`src/rtl/ctrl_pipe_pkg.sv`:
```
// ctrl_pipe_pkg
//   Shared definitions for the pipeline control register family.
//   - cnt_w()    : width of the squash counter for a given BUBBLES value.
//   - ctrl_op_e  : per-edge operation chosen by the priority decode
//                  (reset > clear > squash > stall > load).
package ctrl_pipe_pkg;

  // Counter must hold 0..bubbles; keep at least one bit so BUBBLES=0
  // still yields a legal (always-zero) register.
  function automatic int cnt_w(input int bubbles);
    int w;
    w = $clog2(bubbles + 1);
    return (w < 1) ? 1 : w;
  endfunction

  typedef enum logic [2:0] {
    RST,
    CLR,
    SQUASH,
    HOLD,
    LOAD
  } ctrl_op_e;

endpackage

```
`src/rtl/ctrl_pipe_reg_if.sv`:
```
// ctrl_pipe_reg_if
//   Bundle of the control/data signals of one ctrl_pipe_reg instance.
//   master : the pipeline/hazard logic driving the register.
//   slave  : the ctrl_pipe_reg itself.
//   Signals:
//     stall, clear        hold / flush requests
//     d_valid, d_data     input entry
//     q_valid, q_data     last-stage entry
//     stage_valid         valid bit of every stage (bit 0 = input side)
//     squashing           post-flush squash window active
interface ctrl_pipe_reg_if #(
  parameter int WIDTH = 32,
  parameter int DEPTH = 1
);
  logic             stall;
  logic             clear;
  logic             d_valid;
  logic [WIDTH-1:0] d_data;
  logic             q_valid;
  logic [WIDTH-1:0] q_data;
  logic [DEPTH-1:0] stage_valid;
  logic             squashing;

  modport master (
    output stall, clear, d_valid, d_data,
    input  q_valid, q_data, stage_valid, squashing
  );

  modport slave (
    input  stall, clear, d_valid, d_data,
    output q_valid, q_data, stage_valid, squashing
  );
endinterface

```
`src/rtl/ctrl_pipe_stage.sv`:
```
// ctrl_pipe_stage
//   One valid+data register of the control pipeline, updated on the
//   falling edge of clk.
//   Ports:
//     clk        pipeline clock (falling-edge active)
//     bubble     load an invalid entry (valid=0, data=RESET_VAL)
//     hold       keep the current entry
//     in_valid   upstream valid
//     in_data    upstream data
//     out_valid  registered valid
//     out_data   registered data
//   bubble wins over hold. On load, an invalid upstream entry is stored as
//   RESET_VAL so that an invalid stage never carries live control bits.
import ctrl_pipe_pkg::*;

module ctrl_pipe_stage #(
  parameter int               WIDTH     = 32,
  parameter logic [WIDTH-1:0] RESET_VAL = '0
) (
  input  logic             clk,
  input  logic             bubble,
  input  logic             hold,
  input  logic             in_valid,
  input  logic [WIDTH-1:0] in_data,
  output logic             out_valid,
  output logic [WIDTH-1:0] out_data
);

  logic             valid_q, valid_d;
  logic [WIDTH-1:0] data_q,  data_d;

  always_comb begin
    valid_d = valid_q;
    data_d  = data_q;
    if (bubble) begin
      valid_d = 1'b0;
      data_d  = RESET_VAL;
    end else if (!hold) begin
      valid_d = in_valid;
      data_d  = in_valid ? in_data : RESET_VAL;
    end
  end

  always_ff @(negedge clk) begin
    valid_q <= valid_d;
    data_q  <= data_d;
  end

  assign out_valid = valid_q;
  assign out_data  = data_q;

endmodule

```
`src/rtl/ctrl_pipe_reg.sv`:
```
// ctrl_pipe_reg
//   Parametrised pipeline control register: carries a WIDTH-bit control
//   bundle with a valid bit through DEPTH falling-edge register stages,
//   with stall (hold), clear (flush) and a BUBBLES-cycle post-flush
//   squash window.
//   Ports:
//     clk    pipeline clock; all state changes on the falling edge
//     reset  synchronous active-low reset, sampled on the falling edge
//     bus    ctrl_pipe_reg_if slave: stall, clear, d_valid, d_data in;
//            q_valid, q_data, stage_valid, squashing out
//   The top owns the squash counter and the priority decode; each stage
//   is a ctrl_pipe_stage instance.
import ctrl_pipe_pkg::*;

module ctrl_pipe_reg #(
  parameter int               WIDTH     = 32,
  parameter int               DEPTH     = 1,
  parameter int               BUBBLES   = 1,
  parameter logic [WIDTH-1:0] RESET_VAL = '0
) (
  input  logic           clk,
  input  logic           reset,
  ctrl_pipe_reg_if.slave bus
);

  localparam int CW = cnt_w(BUBBLES);

  ctrl_op_e         op;
  logic [CW-1:0]    cnt_q, cnt_d;
  logic             flush;
  logic [DEPTH-1:0] valid_w;
  logic [WIDTH-1:0] data_w [DEPTH];

  // Priority: reset > clear > squash > stall > load. During the squash
  // window stall is deliberately ignored so the window length is fixed.
  always_comb begin
    op = LOAD;
    if (!reset) begin
      op = RST;
    end else if (bus.clear) begin
      op = CLR;
    end else if (cnt_q != '0) begin
      op = SQUASH;
    end else if (bus.stall) begin
      op = HOLD;
    end
  end

  always_comb begin
    cnt_d = cnt_q;
    unique case (op)
      RST, CLR: cnt_d = CW'(BUBBLES);
      SQUASH:   cnt_d = cnt_q - CW'(1);
      default:  cnt_d = cnt_q;
    endcase
  end

  always_ff @(negedge clk) begin
    cnt_q <= cnt_d;
  end

  assign flush = (op == RST) || (op == CLR);

  for (genvar gi = 0; gi < DEPTH; gi++) begin : g_stage
    logic             st_bubble;
    logic             st_in_valid;
    logic [WIDTH-1:0] st_in_data;

    if (gi == 0) begin : g_head
      // Squash only injects at the input side; the rest keeps shifting.
      assign st_bubble   = flush || (op == SQUASH);
      assign st_in_valid = bus.d_valid;
      assign st_in_data  = bus.d_data;
    end else begin : g_body
      assign st_bubble   = flush;
      assign st_in_valid = valid_w[gi-1];
      assign st_in_data  = data_w[gi-1];
    end

    ctrl_pipe_stage #(
      .WIDTH     (WIDTH),
      .RESET_VAL (RESET_VAL)
    ) u_stage (
      .clk       (clk),
      .bubble    (st_bubble),
      .hold      (op == HOLD),
      .in_valid  (st_in_valid),
      .in_data   (st_in_data),
      .out_valid (valid_w[gi]),
      .out_data  (data_w[gi])
    );
  end

  assign bus.q_valid     = valid_w[DEPTH-1];
  assign bus.q_data      = data_w[DEPTH-1];
  assign bus.stage_valid = valid_w;
  assign bus.squashing   = (cnt_q != '0);

endmodule

```
`src/flat_wrapper.sv`:
```
// flat-port wrapper written by rule: the top's interface ports become plain ports
module ctrl_pipe_reg_flat 
#(
  parameter int               WIDTH     = 32,
  parameter int               DEPTH     = 1,
  parameter int               BUBBLES   = 1,
  parameter logic [WIDTH-1:0] RESET_VAL = '0
)
  (clk, reset, bus_stall, bus_clear, bus_d_valid, bus_d_data, bus_q_valid, bus_q_data, bus_stage_valid, bus_squashing);
  ctrl_pipe_reg_if #(.WIDTH(WIDTH), .DEPTH(DEPTH)) bus_i ();
  input  logic clk;
  input  logic reset;
  input wire logic [$bits(bus_i.stall)-1:0] bus_stall;
  input wire logic [$bits(bus_i.clear)-1:0] bus_clear;
  input wire logic [$bits(bus_i.d_valid)-1:0] bus_d_valid;
  input wire logic [$bits(bus_i.d_data)-1:0] bus_d_data;
  output wire logic [$bits(bus_i.q_valid)-1:0] bus_q_valid;
  output wire logic [$bits(bus_i.q_data)-1:0] bus_q_data;
  output wire logic [$bits(bus_i.stage_valid)-1:0] bus_stage_valid;
  output wire logic [$bits(bus_i.squashing)-1:0] bus_squashing;
  assign bus_i.stall = bus_stall;
  assign bus_i.clear = bus_clear;
  assign bus_i.d_valid = bus_d_valid;
  assign bus_i.d_data = bus_d_data;
  assign bus_q_valid = bus_i.q_valid;
  assign bus_q_data = bus_i.q_data;
  assign bus_stage_valid = bus_i.stage_valid;
  assign bus_squashing = bus_i.squashing;
  ctrl_pipe_reg #(.WIDTH(WIDTH), .DEPTH(DEPTH), .BUBBLES(BUBBLES), .RESET_VAL(RESET_VAL)) u_core (.clk(clk), .reset(reset), .bus(bus_i));
endmodule
```
`config.mk`:
```
export PLATFORM = ihp-sg13g2
export DESIGN_NAME = ctrl_pipe_reg_flat
export DESIGN_NICKNAME = d
export VERILOG_FILES = /design/src/rtl/ctrl_pipe_pkg.sv /design/src/rtl/ctrl_pipe_reg_if.sv /design/src/rtl/ctrl_pipe_stage.sv /design/src/rtl/ctrl_pipe_reg.sv /design/src/flat_wrapper.sv
export SDC_FILE = /design/constraint.sdc
export NUM_CORES = 1
export LEC_CHECK = 0
export BUFFER_PORTS_ARGS = -buffer_cell sg13g2_buf_2
export CAP_MARGIN = 5
export CORE_MARGIN = 20
export CORE_UTILIZATION = 50
export CTS_BUF_LIST = sg13g2_buf_8
export DETAILED_ROUTE_END_ITERATION = 7
export PLACE_DENSITY = 0.85
export SYNTH_ARGS = -nofsm -noshare
export SYNTH_HDL_FRONTEND = slang
export SYNTH_SLANG_ARGS = --single-unit
```
`constraint.sdc`:
```
create_clock -name clk -period 0.8 [get_ports clk]
set_input_delay 0.08 -clock clk [delete_from_list [all_inputs] [get_ports clk]]
set_output_delay 0.08 -clock clk [all_outputs]
set_load 0.03 [all_outputs]
```
==> results of run 1 <==
synthesized netlist by cell type:
| master | count |
|---|---|
| sg13g2_or2_1 | 1 |
| sg13g2_buf_4 | 1 |
| sg13g2_buf_1 | 3 |
| sg13g2_a22oi_1 | 3 |
| sg13g2_dfrbpq_1 | 34 |
| sg13g2_a21oi_2 | 26 |
| sg13g2_buf_8 | 2 |
| sg13g2_buf_2 | 6 |
| sg13g2_nor2b_1 | 1 |
| sg13g2_tiehi | 1 |
| sg13g2_nand2b_2 | 1 |
| sg13g2_inv_1 | 1 |
| sg13g2_nor2_2 | 4 |
| sg13g2_nand2_1 | 29 |
| sg13g2_buf_16 | 3 |
| sg13g2_a21oi_1 | 4 |
| sg13g2_nand3b_1 | 29 |
kinds of logic after synthesis:
group,count (synthesis)
AO/OA/AOI/OAI,33
AND/OR/NAND/NOR,65
buffers and inverters,16
flip-flops,34
other,1
repair_timing:
item	in CTS
pin swaps	1
setup buffers	23
endpoints found under the setup margin	68
gates resized for setup	117
metrics by stage:
step	hold WS [ns]	utilization (%)
2_1_floorplan	0.366	-
3_3_place_gp	0.286	72.0
3_5_place_dp	0.288	72.0
4_1_cts	0.311	94.7
==> parameters.txt, run 1 <==
Parameter                              Value

Status
  Error Message ... [ERROR DPL-0033] detailed placement checks failed during check placement.
  Outcome ... aborted with a tool error
  Stopping stage ... global routing

Synthesis
  Dominant combinational cell family by area after synthesis ... simple AND/OR/NAND/NOR gates
  Number of synthesized register bits ... 34
  Multiplexer share of the synthesized area ... 0%
  Portion of the post-synthesis area used by sequential elements ... 54.5%
  Post-synthesis xor/xnor area fraction ... 0%
  Post-synthesis area per instance ... 20.5 sq um
  Biggest area contributors in the synthesized netlist ... sg13g2_dfrbpq_1, sg13g2_a21oi_2, sg13g2_nand3b_1, sg13g2_nand2_1, sg13g2_buf_16
  Compound-Gate Fraction of Synth Area ... 14.6%
  Cell type with the highest aggregate area in the netlist ... sg13g2_dfrbpq_1
  Yosys Warn Count ... 1
  Post-synthesis share of cell area spent on and, or, nand and nor gates ... 21.5%
  Gate Count Post-Synth ... 149
  Post-synthesis instance area ... 3050 sq um
  Top-area cell type share of the netlist area ... 54.5%
  Library cells used by synthesis ... 17

Floorplan
  Die height ... 118 um
  Initial core utilization ... 54.7%
  Die X-Extent ... 118 um
  Number of ports placed on the die boundary ... 72
  Number of core rows ... 19

Clock network
  Cts bufs inserted ... 9
  Depth of the CTS H-tree ... 3
  Master cell of the clock root buffer ... sg13g2_buf_8
  Clock tree buffer depth ... 2
  Clock net sink count ... 34
  Number of buffers inserted by hold repair at cts ... 0

Timing
  GR repair worst EP ... bus_stage_valid
  Worst EP kind ... top-level output

Placement
  Placer Congestion ... 0.545
  Cell area after placement ... 4020 sq um
  Port Buffers ... 71
  Worst Setup Slack post-DPL ... -0.360 ns
  Post-Place Cells ... 267
  Detail Placement HPWL ... 5370 um

Global route
  Antenna violations before repair ... 0
  Largest net degree at the start of global routing ... 9
==> inputs of run 2 (changes only) <==
--- a/config.mk
+++ b/config.mk
@@ -8,10 +8,9 @@
 export BUFFER_PORTS_ARGS = -buffer_cell sg13g2_buf_2
 export CAP_MARGIN = 5
 export CORE_MARGIN = 20
-export CORE_UTILIZATION = 50
-export CTS_BUF_LIST = sg13g2_buf_8
+export CORE_UTILIZATION = 35
 export DETAILED_ROUTE_END_ITERATION = 7
-export PLACE_DENSITY = 0.85
+export PLACE_DENSITY_LB_ADDON = 0.15
 export SYNTH_ARGS = -nofsm -noshare
 export SYNTH_HDL_FRONTEND = slang
 export SYNTH_SLANG_ARGS = --single-unit
==> parameters.txt, run 2 <==
Parameter                              Value

Timing
  Hold slack ... 0.308 ns
  Setup skew after layout ... 0.00547 ns
  Max-fanout violation count ... 0
  Final Hold Viols ... 0
  Worst max-slew margin expressed relative to the limit ... 94.5%
  Final setup TNS ... -10.09 ns
  Worst slew pin tran ... 0.138 ns
  Final Setup Violations ... 68
  Fin worst setup slack ... -0.196 ns
  Number of pins exceeding their max-slew limit in the final report ... 0
  Setup repair after global routing missed its margin ... true

Drt
  Initial detailed-routing violation count ... 80
  Remaining routing DRC violations ... 0
  Total Metal3 wirelength after detailed routing ... 2900 um
  Post-DRT Antenna Nets ... 0
  Final wirelength ... 7440 um
  Wl on Metal2 ... 4490 um
  Number of iterations in the first detailed-routing pass ... 4
  Via density per instance ... 4.47
  Metal4 WL ... 39 um
  Total vias in the final route ... 1,525
  Wire per inst ... 21.8 um

Worst setup path
  CP Cell Sequence ... buf_8
  Endpoint class of the critical path ... primary output
  Arr. time, crit path ... 0.92 ns
  Crit path kind ... flip-flop to primary output
  Largest stage delay on the critical path ... 0.21 ns
  Critical path startpoint ... u_core.g_stage[0].u_stage.out_valid
  Startpoint of the worst-slack reg-to-reg timing path ... u_core.bus.squashing
  Family of cells with the greatest summed delay on the critical path ... flip-flops
  Critical-path cell with the highest stage delay ... sg13g2_dfrbpq_2
  Startpoint kind of the worst setup timing path ... flip-flop
  Required time of the critical path ... 0.72 ns
  Worst-path maximum fanout ... 3
  Number of buffer and inverter stages on the critical path ... 1

Synthesis
  Cell type with the highest aggregate area in the netlist ... sg13g2_dfrbpq_1
  Gate Count Post-Synth ... 149 (unchanged)
  Post-synthesis area per instance ... 20.5 sq um (unchanged)
  Most numerous cell in the Yosys netlist ... sg13g2_dfrbpq_1
  Primary FF master, synth ... sg13g2_dfrbpq_1
  Yosys Warn Count ... 1 (unchanged)
  Post-synthesis instance area ... 3050 sq um (unchanged)
  Top-area cell type share of the netlist area ... 54.5% (unchanged)
  Biggest area contributors in the synthesized netlist ... sg13g2_dfrbpq_1, sg13g2_a21oi_2, sg13g2_nand3b_1, sg13g2_nand2_1, sg13g2_buf_16
  Number of synthesized register bits ... 34 (unchanged)
  Most common library cells after synthesis ... sg13g2_dfrbpq_1, sg13g2_nand2_1, sg13g2_nand3b_1
  Portion of the post-synthesis area used by sequential elements ... 54.5% (unchanged)
  Library cells used by synthesis ... 17 (unchanged)

Global route
  GRT Residual Overflow ... 0
  Vias in the first global route ... 1,668
  Largest net degree at the start of global routing ... 9
  Global router's overall resource usage ... 6.02%
  Antenna violations before repair ... 0
  Global-route wire length before repair ... 11,400 um

Cells and area
  Most common cell after layout, fill and taps aside ... sg13g2_buf_8
  Top library cells by usage in the layout, fill and taps aside ... sg13g2_buf_8, sg13g2_buf_2, sg13g2_inv_1
  Final nets ... 374
  Fraction of layout cells with a size suffix above 1 ... 49.6%
  P&R area growth vs syn ... 70.9%
  Layout Utilization ... 61.8%
  ANT cells ... 0
  Flip-flop count of the largest register after layout ... 32

Placement
  Worst Setup Slack post-DPL ... -0.399 ns (-0.0392 ns)
  Detail Placement HPWL ... 5380 um (+0.23%)
  Port Buffers ... 71 (unchanged)
  Placer Congestion ... 0.517 (-5.0%)

Clock network
  Depth of the CTS H-tree ... 3 (unchanged)
  Number of buffers inserted by hold repair at cts ... 0 (unchanged)
  Cts bufs inserted ... 9 (unchanged)
  Clock net sink count ... 34 (unchanged)
  Clock Latency Late Sink ... 0.22 ns
  TritonCTS clock tree ... done
  Register clock-pin slew on the reported worst setup and hold paths ... 0.03 ns
  Master cell of the clock root buffer ... sg13g2_buf_4
  Clock tree buffer depth ... 2 (unchanged)

Floorplan
  Number of ports placed on the die boundary ... 72 (unchanged)
  Number of core rows ... 24 (+5)
  Well tap count ... 0
  Core outline area ... 8450 sq um
  Die Area ... 17,800 sq um
  Die height ... 133 um (+13%)
  Initial core utilization ... 36.1% (-19 points)
  Die X-Extent ... 133 um (+13%)

Min path
  Worst hold path class ... flip-flop to flip-flop
  Launch instance of the worst min-delay path ... u_core.g_stage[0].u_stage.out_data[24]

Status
  Outcome ... complete, but fails checks
  Violations in the final reports ... negative setup slack

Power
  Highest ir drop seen on vdd ... 15,900 uV
  Leakage component of the power ... 246 nW
  Total power per unit cell area ... 743 nW/um^2
  Overall power consumption ... 0.00388 W

Run
  Max Cap Violations ... 0
==> run 2: final timing paths <==
path / slack [ns] / cells past startpoint / to
max: -0.20 / 1 / bus_q_valid
min: 0.31 / 2 / u_core.g_stage[0].u_stage.out_data[24]
max reg2reg: 0.02 / 4 / u_core.g_stage[0].u_stage.out_data[12]
min reg2reg: 0.31 / 2 / u_core.g_stage[0].u_stage.out_data[24]
==> run 2: layer usage <==
metal	vias up	part of all wire (%)	global-route usage (%)
Metal2	631	60	16.5
Metal1	885	-	-
Metal5	-	0	0
Metal3	9	39	8.62
Metal4	0	0.52	0
==> run 2: power breakdown <==
part / internal, W / switching [W]
combinational: 0.000171 / 0.000135
sequential: 0.00233 / 0.00000629
clock: 0.000568 / 0.000670
total: 0.00306 / 0.000812
==> run 2: cell families after synthesis <==
kind of cell	count (synthesis)	synth area share, %
other cells	1	0.238
flops	34	54.5
buf+inv	16	9.15
simple gates	65	21.5
compound gates	33	14.6
==> run 2: layout make-up <==
class / instances / area (sq um)
clock buffer: 9 / 131
clock inverter: 40 / 218
fill: 456 / 3230
multi-input combinational: 98 / 1120
sequential: 34 / 1730
tie: 34 / 247
timing repair buffer: 126 / 1770
==> run 2: what timing repair did <==
item	in CTS	in global routing
gates resized for setup	120	1
setup buffers	20	5
endpoints found under the setup margin	68	68
pin swaps	2	1
==> run 2: tightest hold or removal path, stage by stage, from the launching register on <==
cell and delay (ns):
sg13g2_dfrbpq_2 0.19, sg13g2_nand2_1 0.04, sg13g2_a21oi_2 0.04
==> run 2: through the flow <==
| stage | instance area, sq um | std cells |
|---|---|---|
| 3_5_place_dp | 3990 | 268 |
| 3_3_place_gp | 3980 | 267 |
| 2_1_floorplan | 3310 | 182 |
| 4_1_cts | 5180 | 336 |
| 6_report | 5220 | 341 |
| 5_1_grt | 5220 | 341 |
No activity file was read; power rests on OpenSTA's default activity.
==> inputs of run 3 (changes only) <==
--- a/config.mk
+++ b/config.mk
@@ -7,10 +7,10 @@
 export LEC_CHECK = 0
 export BUFFER_PORTS_ARGS = -buffer_cell sg13g2_buf_2
 export CAP_MARGIN = 5
-export CORE_MARGIN = 20
 export CORE_UTILIZATION = 35
 export DETAILED_ROUTE_END_ITERATION = 7
 export PLACE_DENSITY_LB_ADDON = 0.15
 export SYNTH_ARGS = -nofsm -noshare
 export SYNTH_HDL_FRONTEND = slang
+export SYNTH_HIERARCHICAL = 1
 export SYNTH_SLANG_ARGS = --single-unit
==> parameters.txt, run 3 <==
Parameter                              Value

Clock network
  TritonCTS clock tree ... done
  Master cell of the clock root buffer ... sg13g2_buf_4
  Register clock-pin slew on the reported worst setup and hold paths ... 0.03 ns (about the same)
  Depth of the CTS H-tree ... 3 (unchanged)
  Clock Latency Late Sink ... 0.22 ns (about the same)
  Clock tree buffer depth ... 2 (unchanged)
  Clock net sink count ... 34 (unchanged)
  Cts bufs inserted ... 9 (unchanged)

Timing
  Setup repair after global routing missed its margin ... true
  Fin worst setup slack ... -0.273 ns (-0.0767 ns)
  Setup skew after layout ... 0.00739 ns (+0.00192 ns)
  Final Hold Viols ... 0 (unchanged)
  Final Setup Violations ... 68 (unchanged)
  Number of pins exceeding their max-slew limit in the final report ... 0 (unchanged)
  Worst max-slew margin expressed relative to the limit ... 93.8% (-0.72 points)
  Max-fanout violation count ... 0 (unchanged)
  Final setup TNS ... -14.30 ns (-4.21 ns)
  Worst slew pin tran ... 0.156 ns (+0.0180 ns)

Drt
  Initial detailed-routing violation count ... 50 (-38%)
  Total vias in the final route ... 1,542 (+1.1%)
  Via density per instance ... 4.48 (+0.23%)
  Number of iterations in the first detailed-routing pass ... 4 (unchanged)
  Remaining routing DRC violations ... 0 (unchanged)
  Wire per inst ... 20.5 um (-6.2%)
  Final wirelength ... 7040 um (-5.4%)
  Post-DRT Antenna Nets ... 0 (unchanged)

Floorplan
  Die Area ... 16,200 sq um (-8.9%)
  Core outline area ... 8320 sq um (-1.5%)
  Well tap count ... 0 (unchanged)
  Die X-Extent ... 127 um (-4.6%)
  Number of ports placed on the die boundary ... 72 (unchanged)
  Die height ... 127 um (-4.6%)
  Initial core utilization ... 35.9% (-0.28 points)
  Number of core rows ... 24 (unchanged)

Worst setup path
  Largest stage delay on the critical path ... 0.16 ns (-0.05 ns)
  Arr. time, crit path ... 0.77 ns (-0.15 ns)
  Cell type with the highest occurrence count on the critical path ... sg13g2_buf_8
  Endpoint class of the critical path ... flip-flop
  Worst reg2reg endpoint ... u_core/g_stage[0].u_stage/out_data[19]
  Reg2reg path depth ... 6 (+2)
  Worst-path maximum fanout ... 8 (+5)
  Critical-path cell with the highest stage delay ... sg13g2_nor3_2
  Required time of the critical path ... 0.50 ns (-0.22 ns)
  Startpoint kind of the worst setup timing path ... input pin
  Worst setup slack for register-to-register paths ... -0.12 ns (-0.14 ns)
  Startpoint of the worst-slack reg-to-reg timing path ... u_core/bus.squashing
  CP Cell Sequence ... buf_16 -> nand2b_2 -> nor3_2 -> buf_8 -> buf_8 -> nand3b_1 -> a21oi_1
  Number of buffer and inverter stages on the critical path ... 3 (+2)
  Family of cells with the greatest summed delay on the critical path ... simple AND/OR/NAND/NOR gates
  Crit path kind ... input pin to flip-flop

Synthesis
  Biggest area contributors in the synthesized netlist ... sg13g2_dfrbpq_1, sg13g2_nand3b_1, sg13g2_a21oi_1, sg13g2_nand2_1, sg13g2_buf_8
  Most common library cells after synthesis ... sg13g2_dfrbpq_1, sg13g2_a21oi_1, sg13g2_nand2_1
  Top-area cell type share of the netlist area ... 55.8% (+1.3 points)
  Yosys Warn Count ... 5 (+4)
  Library cells used by synthesis ... 15 (-2)
  Number of synthesized register bits ... 34 (unchanged)
  Post-synthesis area per instance ... 19.0 sq um (-7.3%)
  Cell type with the highest aggregate area in the netlist ... sg13g2_dfrbpq_1
  Gate Count Post-Synth ... 157 (+5.4%)
  Post-synthesis instance area ... 2980 sq um (-2.3%)
  Most numerous cell in the Yosys netlist ... sg13g2_dfrbpq_1
  Portion of the post-synthesis area used by sequential elements ... 55.8% (+1.3 points)
  Primary FF master, synth ... sg13g2_dfrbpq_1

Cells and area
  Top library cells by usage in the layout, fill and taps aside ... sg13g2_buf_8, sg13g2_inv_1, sg13g2_buf_2
  Layout Utilization ... 64.7% (+2.9 points)
  Fraction of layout cells with a size suffix above 1 ... 47.1% (-2.5 points)
  Most common cell after layout, fill and taps aside ... sg13g2_buf_8
  P&R area growth vs syn ... 80.4%
  Flip-flop count of the largest register after layout ... 32 (unchanged)
  ANT cells ... 0 (unchanged)
  Final nets ... 377 (+0.80%)
  Number of cells in the finished layout apart from fillers ... 344 (+0.88%)

Global route
  Vias in the first global route ... 1,741 (+4.4%)
  GRT Residual Overflow ... 0 (unchanged)
  Antenna violations before repair ... 0 (unchanged)
  Largest net degree at the start of global routing ... 9 (unchanged)
  Global-route wire length before repair ... 11,000 um (-3.6%)
  Global router's overall resource usage ... 6.28% (+0.26 points)

Placement
  Detail Placement HPWL ... 4870 um (-9.6%)
  Placer Congestion ... 0.537 (+3.7%)
  Post-Place Cells ... 271 (+1.1%)
  Port Buffers ... 71 (unchanged)
  Worst Setup Slack post-DPL ... -0.513 ns (-0.113 ns)

Min path
  Worst hold path class ... flip-flop to flip-flop
  Number of cells on the worst hold path ... 2 (unchanged)
  End point of the worst hold path ... u_core/g_stage[0].u_stage/out_data[22]
  Launch instance of the worst min-delay path ... u_core/g_stage[0].u_stage/out_data[22]

Status
  Outcome ... complete, but fails checks
  Violations in the final reports ... negative setup slack

Run
  Max Cap Violations ... 0 (unchanged)

Power
  Overall power consumption ... 0.00386 W (-0.44%)
  Leakage component of the power ... 237 nW (-3.7%)
  Total power per unit cell area ... 717 nW/um^2 (-3.4%)
  Highest ir drop seen on vdd ... 29,600 uV (+86%)
-- run 3: cell types whose count changed in the layout (fill, tap and decap cells not counted), sizes merged --
| cell | previous run | this run |
|---|---|---|
| nand2 | 29 | 33 |
| nor2 | 4 | 0 |
| a21oi | 30 | 33 |
| a22oi | 3 | 0 |
| nand3b | 29 | 32 |
| buf | 135 | 133 |
| inv | 40 | 41 |
| nand2b | 1 | 2 |
| nor2b | 1 | 0 |
| nor3 | 0 | 1 |
-- run 3: logic make-up after synthesis --
| family | share of synthesized area (%) |
|---|---|
| compound gates | 10.0 |
| other cells | 0.487 |
| buf+inv | 10.6 |
| flops | 55.8 |
| simple gates | 23.1 |
-- run 3: how the worst max path moves through the flow --
stage,from,endpoint,slack [ns],cells after the start
2_1_floorplan,bus_clear,u_core/g_stage[0].u_stage/out_data[14],-0.38,6
5_1_grt,bus_clear,u_core/g_stage[0].u_stage/out_data[30],-0.30,7
3_3_place_gp,bus_clear,u_core/g_stage[0].u_stage/out_data[18],-0.48,6
6_report,bus_clear,u_core/g_stage[0].u_stage/out_data[19],-0.27,7
4_1_cts,bus_clear,u_core/g_stage[0].u_stage/out_data[19],-0.25,7
3_5_place_dp,bus_clear,u_core/g_stage[0].u_stage/out_data[17],-0.51,7
-- run 3: final cells by class --
class / count / area (sq um)
fill: 424 / 2940
sequential: 34 / 1730
clock inverter: 40 / 218
inverter: 1 / 5.44
multi-input combinational: 102 / 1100
tie: 34 / 247
timing repair buffer: 124 / 1950
clock buffer: 9 / 131
-- run 3: worst reg2reg max path, stage delays in order (launching register included) --
cell,delay (ns)
sg13g2_dfrbpq_2,0.19
sg13g2_buf_1,0.08
sg13g2_nor3_2,0.16
sg13g2_buf_8,0.14
sg13g2_buf_8,0.09
sg13g2_nand3b_1,0.08
sg13g2_a21oi_1,0.06
-- run 3: stage by stage --
stage	area [sq um]	hold slack, ns
after floorplan	3270	0.347
final	5380	0.311
after CTS	5180	0.309
after global placement	3950	0.284
after detailed placement	3950	0.287
after global routing	5380	0.317
-- run 3: what timing repair did --
action / CTS / global route
gates resized for setup: 124 / 18
hold buffers: 0 / 0
endpoints found under the setup margin: 68 / 68
pin swaps: 20 / 13
gates cloned: 0 / 0
setup buffers: 17 / 9
-- run 3: report_power, final --
| group | internal [W] | total, W | switching [W] |
|---|---|---|---|
| sequential | 0.00234 | 0.00235 | 0.00000971 |
| combinational | 0.000168 | 0.000292 | 0.000124 |
| clock | 0.000568 | 0.00122 | 0.000654 |
-- run 3: layer usage --
metal	track usage (%)	wire (um)	part of all wire, %
Metal5	0	0	0
Metal4	0	26	0.37
Metal3	10.1	3040	43
Metal2	15.7	3970	56
==> inputs of run 4 (changes only) <==
--- a/config.mk
+++ b/config.mk
@@ -12,5 +12,4 @@
 export PLACE_DENSITY_LB_ADDON = 0.15
 export SYNTH_ARGS = -nofsm -noshare
 export SYNTH_HDL_FRONTEND = slang
-export SYNTH_HIERARCHICAL = 1
 export SYNTH_SLANG_ARGS = --single-unit
==> parameters.txt, run 4 (same netlist as run 2, synthesis figures left out) <==
Parameter                              Value

Status
  Outcome ... complete, but fails checks
  Violations in the final reports ... negative setup slack

Worst setup path
  Critical-path cell with the highest stage delay ... sg13g2_dfrbpq_2
  Family of cells with the greatest summed delay on the critical path ... flip-flops
  Largest stage delay on the critical path ... 0.22 ns (+0.06 ns)
  Required time of the critical path ... 0.72 ns (+0.22 ns)
  Worst-path maximum fanout ... 3 (-5)
  Startpoint of the worst-slack reg-to-reg timing path ... u_core.bus.squashing
  Endpoint class of the critical path ... primary output
  Number of buffer and inverter stages on the critical path ... 1 (-2)
  CP Cell Sequence ... buf_8
  Startpoint kind of the worst setup timing path ... flip-flop
  Crit path kind ... flip-flop to primary output
  Arr. time, crit path ... 0.93 ns (+0.16 ns)
  Critical path startpoint ... u_core.g_stage[0].u_stage.out_valid

Min path
  Launch instance of the worst min-delay path ... u_core.g_stage[0].u_stage.out_data[23]
  Worst hold path class ... flip-flop to flip-flop

Drt
  Number of iterations in the first detailed-routing pass ... 4 (unchanged)
  Final wirelength ... 6890 um (-2.1%)
  Via density per instance ... 4.31 (-4.0%)
  Remaining routing DRC violations ... 0 (unchanged)
  Post-DRT Antenna Nets ... 0 (unchanged)
  Wire per inst ... 19.9 um (-2.9%)
  Initial detailed-routing violation count ... 59 (+18%)
  Total vias in the final route ... 1,494 (-3.1%)

Clock network
  Depth of the CTS H-tree ... 3 (unchanged)
  Cts bufs inserted ... 9 (unchanged)
  Clock net sink count ... 34 (unchanged)
  Clock tree buffer depth ... 2 (unchanged)
  Clock Latency Late Sink ... 0.22 ns (about the same)
  Register clock-pin slew on the reported worst setup and hold paths ... 0.03 ns (about the same)
  Master cell of the clock root buffer ... sg13g2_buf_4
  TritonCTS clock tree ... done

Cells and area
  ANT cells ... 0 (unchanged)
  Number of cells in the finished layout apart from fillers ... 347 (+0.87%)
  Final nets ... 380 (+0.80%)
  Fraction of layout cells with a size suffix above 1 ... 48.7% (+1.6 points)
  P&R area growth vs syn ... 80.6%
  Top library cells by usage in the layout, fill and taps aside ... sg13g2_buf_8, sg13g2_buf_1, sg13g2_inv_1
  Flip-flop count of the largest register after layout ... 32 (unchanged)
  Number of fill cells ... 435 (+2.6%)
  Most common cell after layout, fill and taps aside ... sg13g2_buf_8
  Final design area excluding fillers ... 5510 sq um (+2.5%)

Placement
  Port Buffers ... 71 (unchanged)
  Placer Congestion ... 0.526 (-2.0%)
  Detail Placement HPWL ... 5010 um (+2.8%)
  Post-Place Cells ... 271 (unchanged)
  Cell area after placement ... 4210 sq um (+6.4%)

Run
  Max Cap Violations ... 0 (unchanged)

Timing
  Worst max-slew margin expressed relative to the limit ... 94.9% (+1.1 points)
  Final Hold Viols ... 0 (unchanged)
  Final Setup Violations ... 68 (unchanged)
  Number of pins exceeding their max-slew limit in the final report ... 0 (unchanged)
  Final setup TNS ... -9.85 ns (+4.45 ns)
  Setup repair after global routing missed its margin ... true
  Fin worst setup slack ... -0.207 ns (+0.0657 ns)
  Max-fanout violation count ... 0 (unchanged)
  Worst slew pin tran ... 0.128 ns (-0.0274 ns)
  Setup skew after layout ... 0.00608 ns (-0.00132 ns)

Global route
  Global-route wire length before repair ... 10,600 um (-3.0%)
  Antenna violations before repair ... 0 (unchanged)
  Global router's overall resource usage ... 5.91% (-0.37 points)
  GRT Residual Overflow ... 0 (unchanged)
  Largest net degree at the start of global routing ... 9 (unchanged)
  Vias in the first global route ... 1,692 (-2.8%)

Floorplan
  Die X-Extent ... 128 um (+0.86%)
  Initial core utilization ... 36.1% (+0.28 points)
  Core outline area ... 8450 sq um (+1.6%)
  Number of core rows ... 24 (unchanged)
  Die Area ... 16,500 sq um (+1.7%)
  Die height ... 128 um (+0.86%)
  Well tap count ... 0 (unchanged)
  Number of ports placed on the die boundary ... 72 (unchanged)

Power
  Total power per unit cell area ... 707 nW/um^2 (-1.5%)
  Highest ir drop seen on vdd ... 12,000 uV (-59%)
  Overall power consumption ... 0.00390 W (+0.98%)
  Leakage component of the power ... 237 nW (+0.16%)
run 4: cell types whose count changed in the layout (fill, tap and decap cells not counted), moves of 2 or more:
cell	change
sg13g2_nor2_2	+4
sg13g2_a21oi_2	+20
sg13g2_a21oi_1	-23
sg13g2_a22oi_1	+3
sg13g2_buf_1	+9
sg13g2_nand2_2	-15
sg13g2_nand2_1	+11
sg13g2_buf_16	+2
sg13g2_nand3b_1	-3
sg13g2_buf_4	-2
run 4: stage by stage:
stage / utilization, % / hold WS, ns / worst slack [ns]
4_1_cts: 64.4 / 0.308 / -0.217
3_3_place_gp: 49.8 / 0.285 / -0.321
5_1_grt: 65.3 / 0.319 / -0.247
2_1_floorplan: - / 0.366 / -0.216
3_5_place_dp: 49.8 / 0.285 / -0.329
6_report: 65.3 / 0.307 / -0.207
run 4: timing repair:
action	in CTS	in global routing
setup endpoints to repair	68	68
setup buffers	24	4
pin swaps	1	0
hold buffers	0	0
resized for setup	118	2
run 4: cell type report:
type,instances,area (sq um),share of cell area (%)
clock buffer,9,131,2.37
clock inverter,40,218,3.95
multi-input combinational,98,1120,20.3
sequential,34,1730,31.3
tie,34,247,4.48
timing repair buffer,132,2070,37.5
run 4: power breakdown:
part           switching [W]  internal, W
Clock               0.000647     0.000567
Sequential        0.00000628      0.00233
Combinational       0.000140     0.000210
run 4: path summary, 6_finish.rpt:
check | end | slack (ns) | depth (start not counted)
hold reg to reg | u_core.g_stage[0].u_stage.out_data[23] | 0.31 | 2
hold / removal | u_core.g_stage[0].u_stage.out_data[23] | 0.31 | 2
setup / recovery | bus_stage_valid | -0.21 | 1
setup reg to reg | u_core.g_stage[0].u_stage.out_data[11] | 0.03 | 5
run 4: layer usage:
metal / vias up / routed length, um / GRT usage (%)
Metal3: 2 / 2680 / 8.74
Metal5: - / 0 / 0
Metal4: 0 / 5 / 0
Metal1: 894 / - / -
Metal2: 598 / 4210 / 15.7
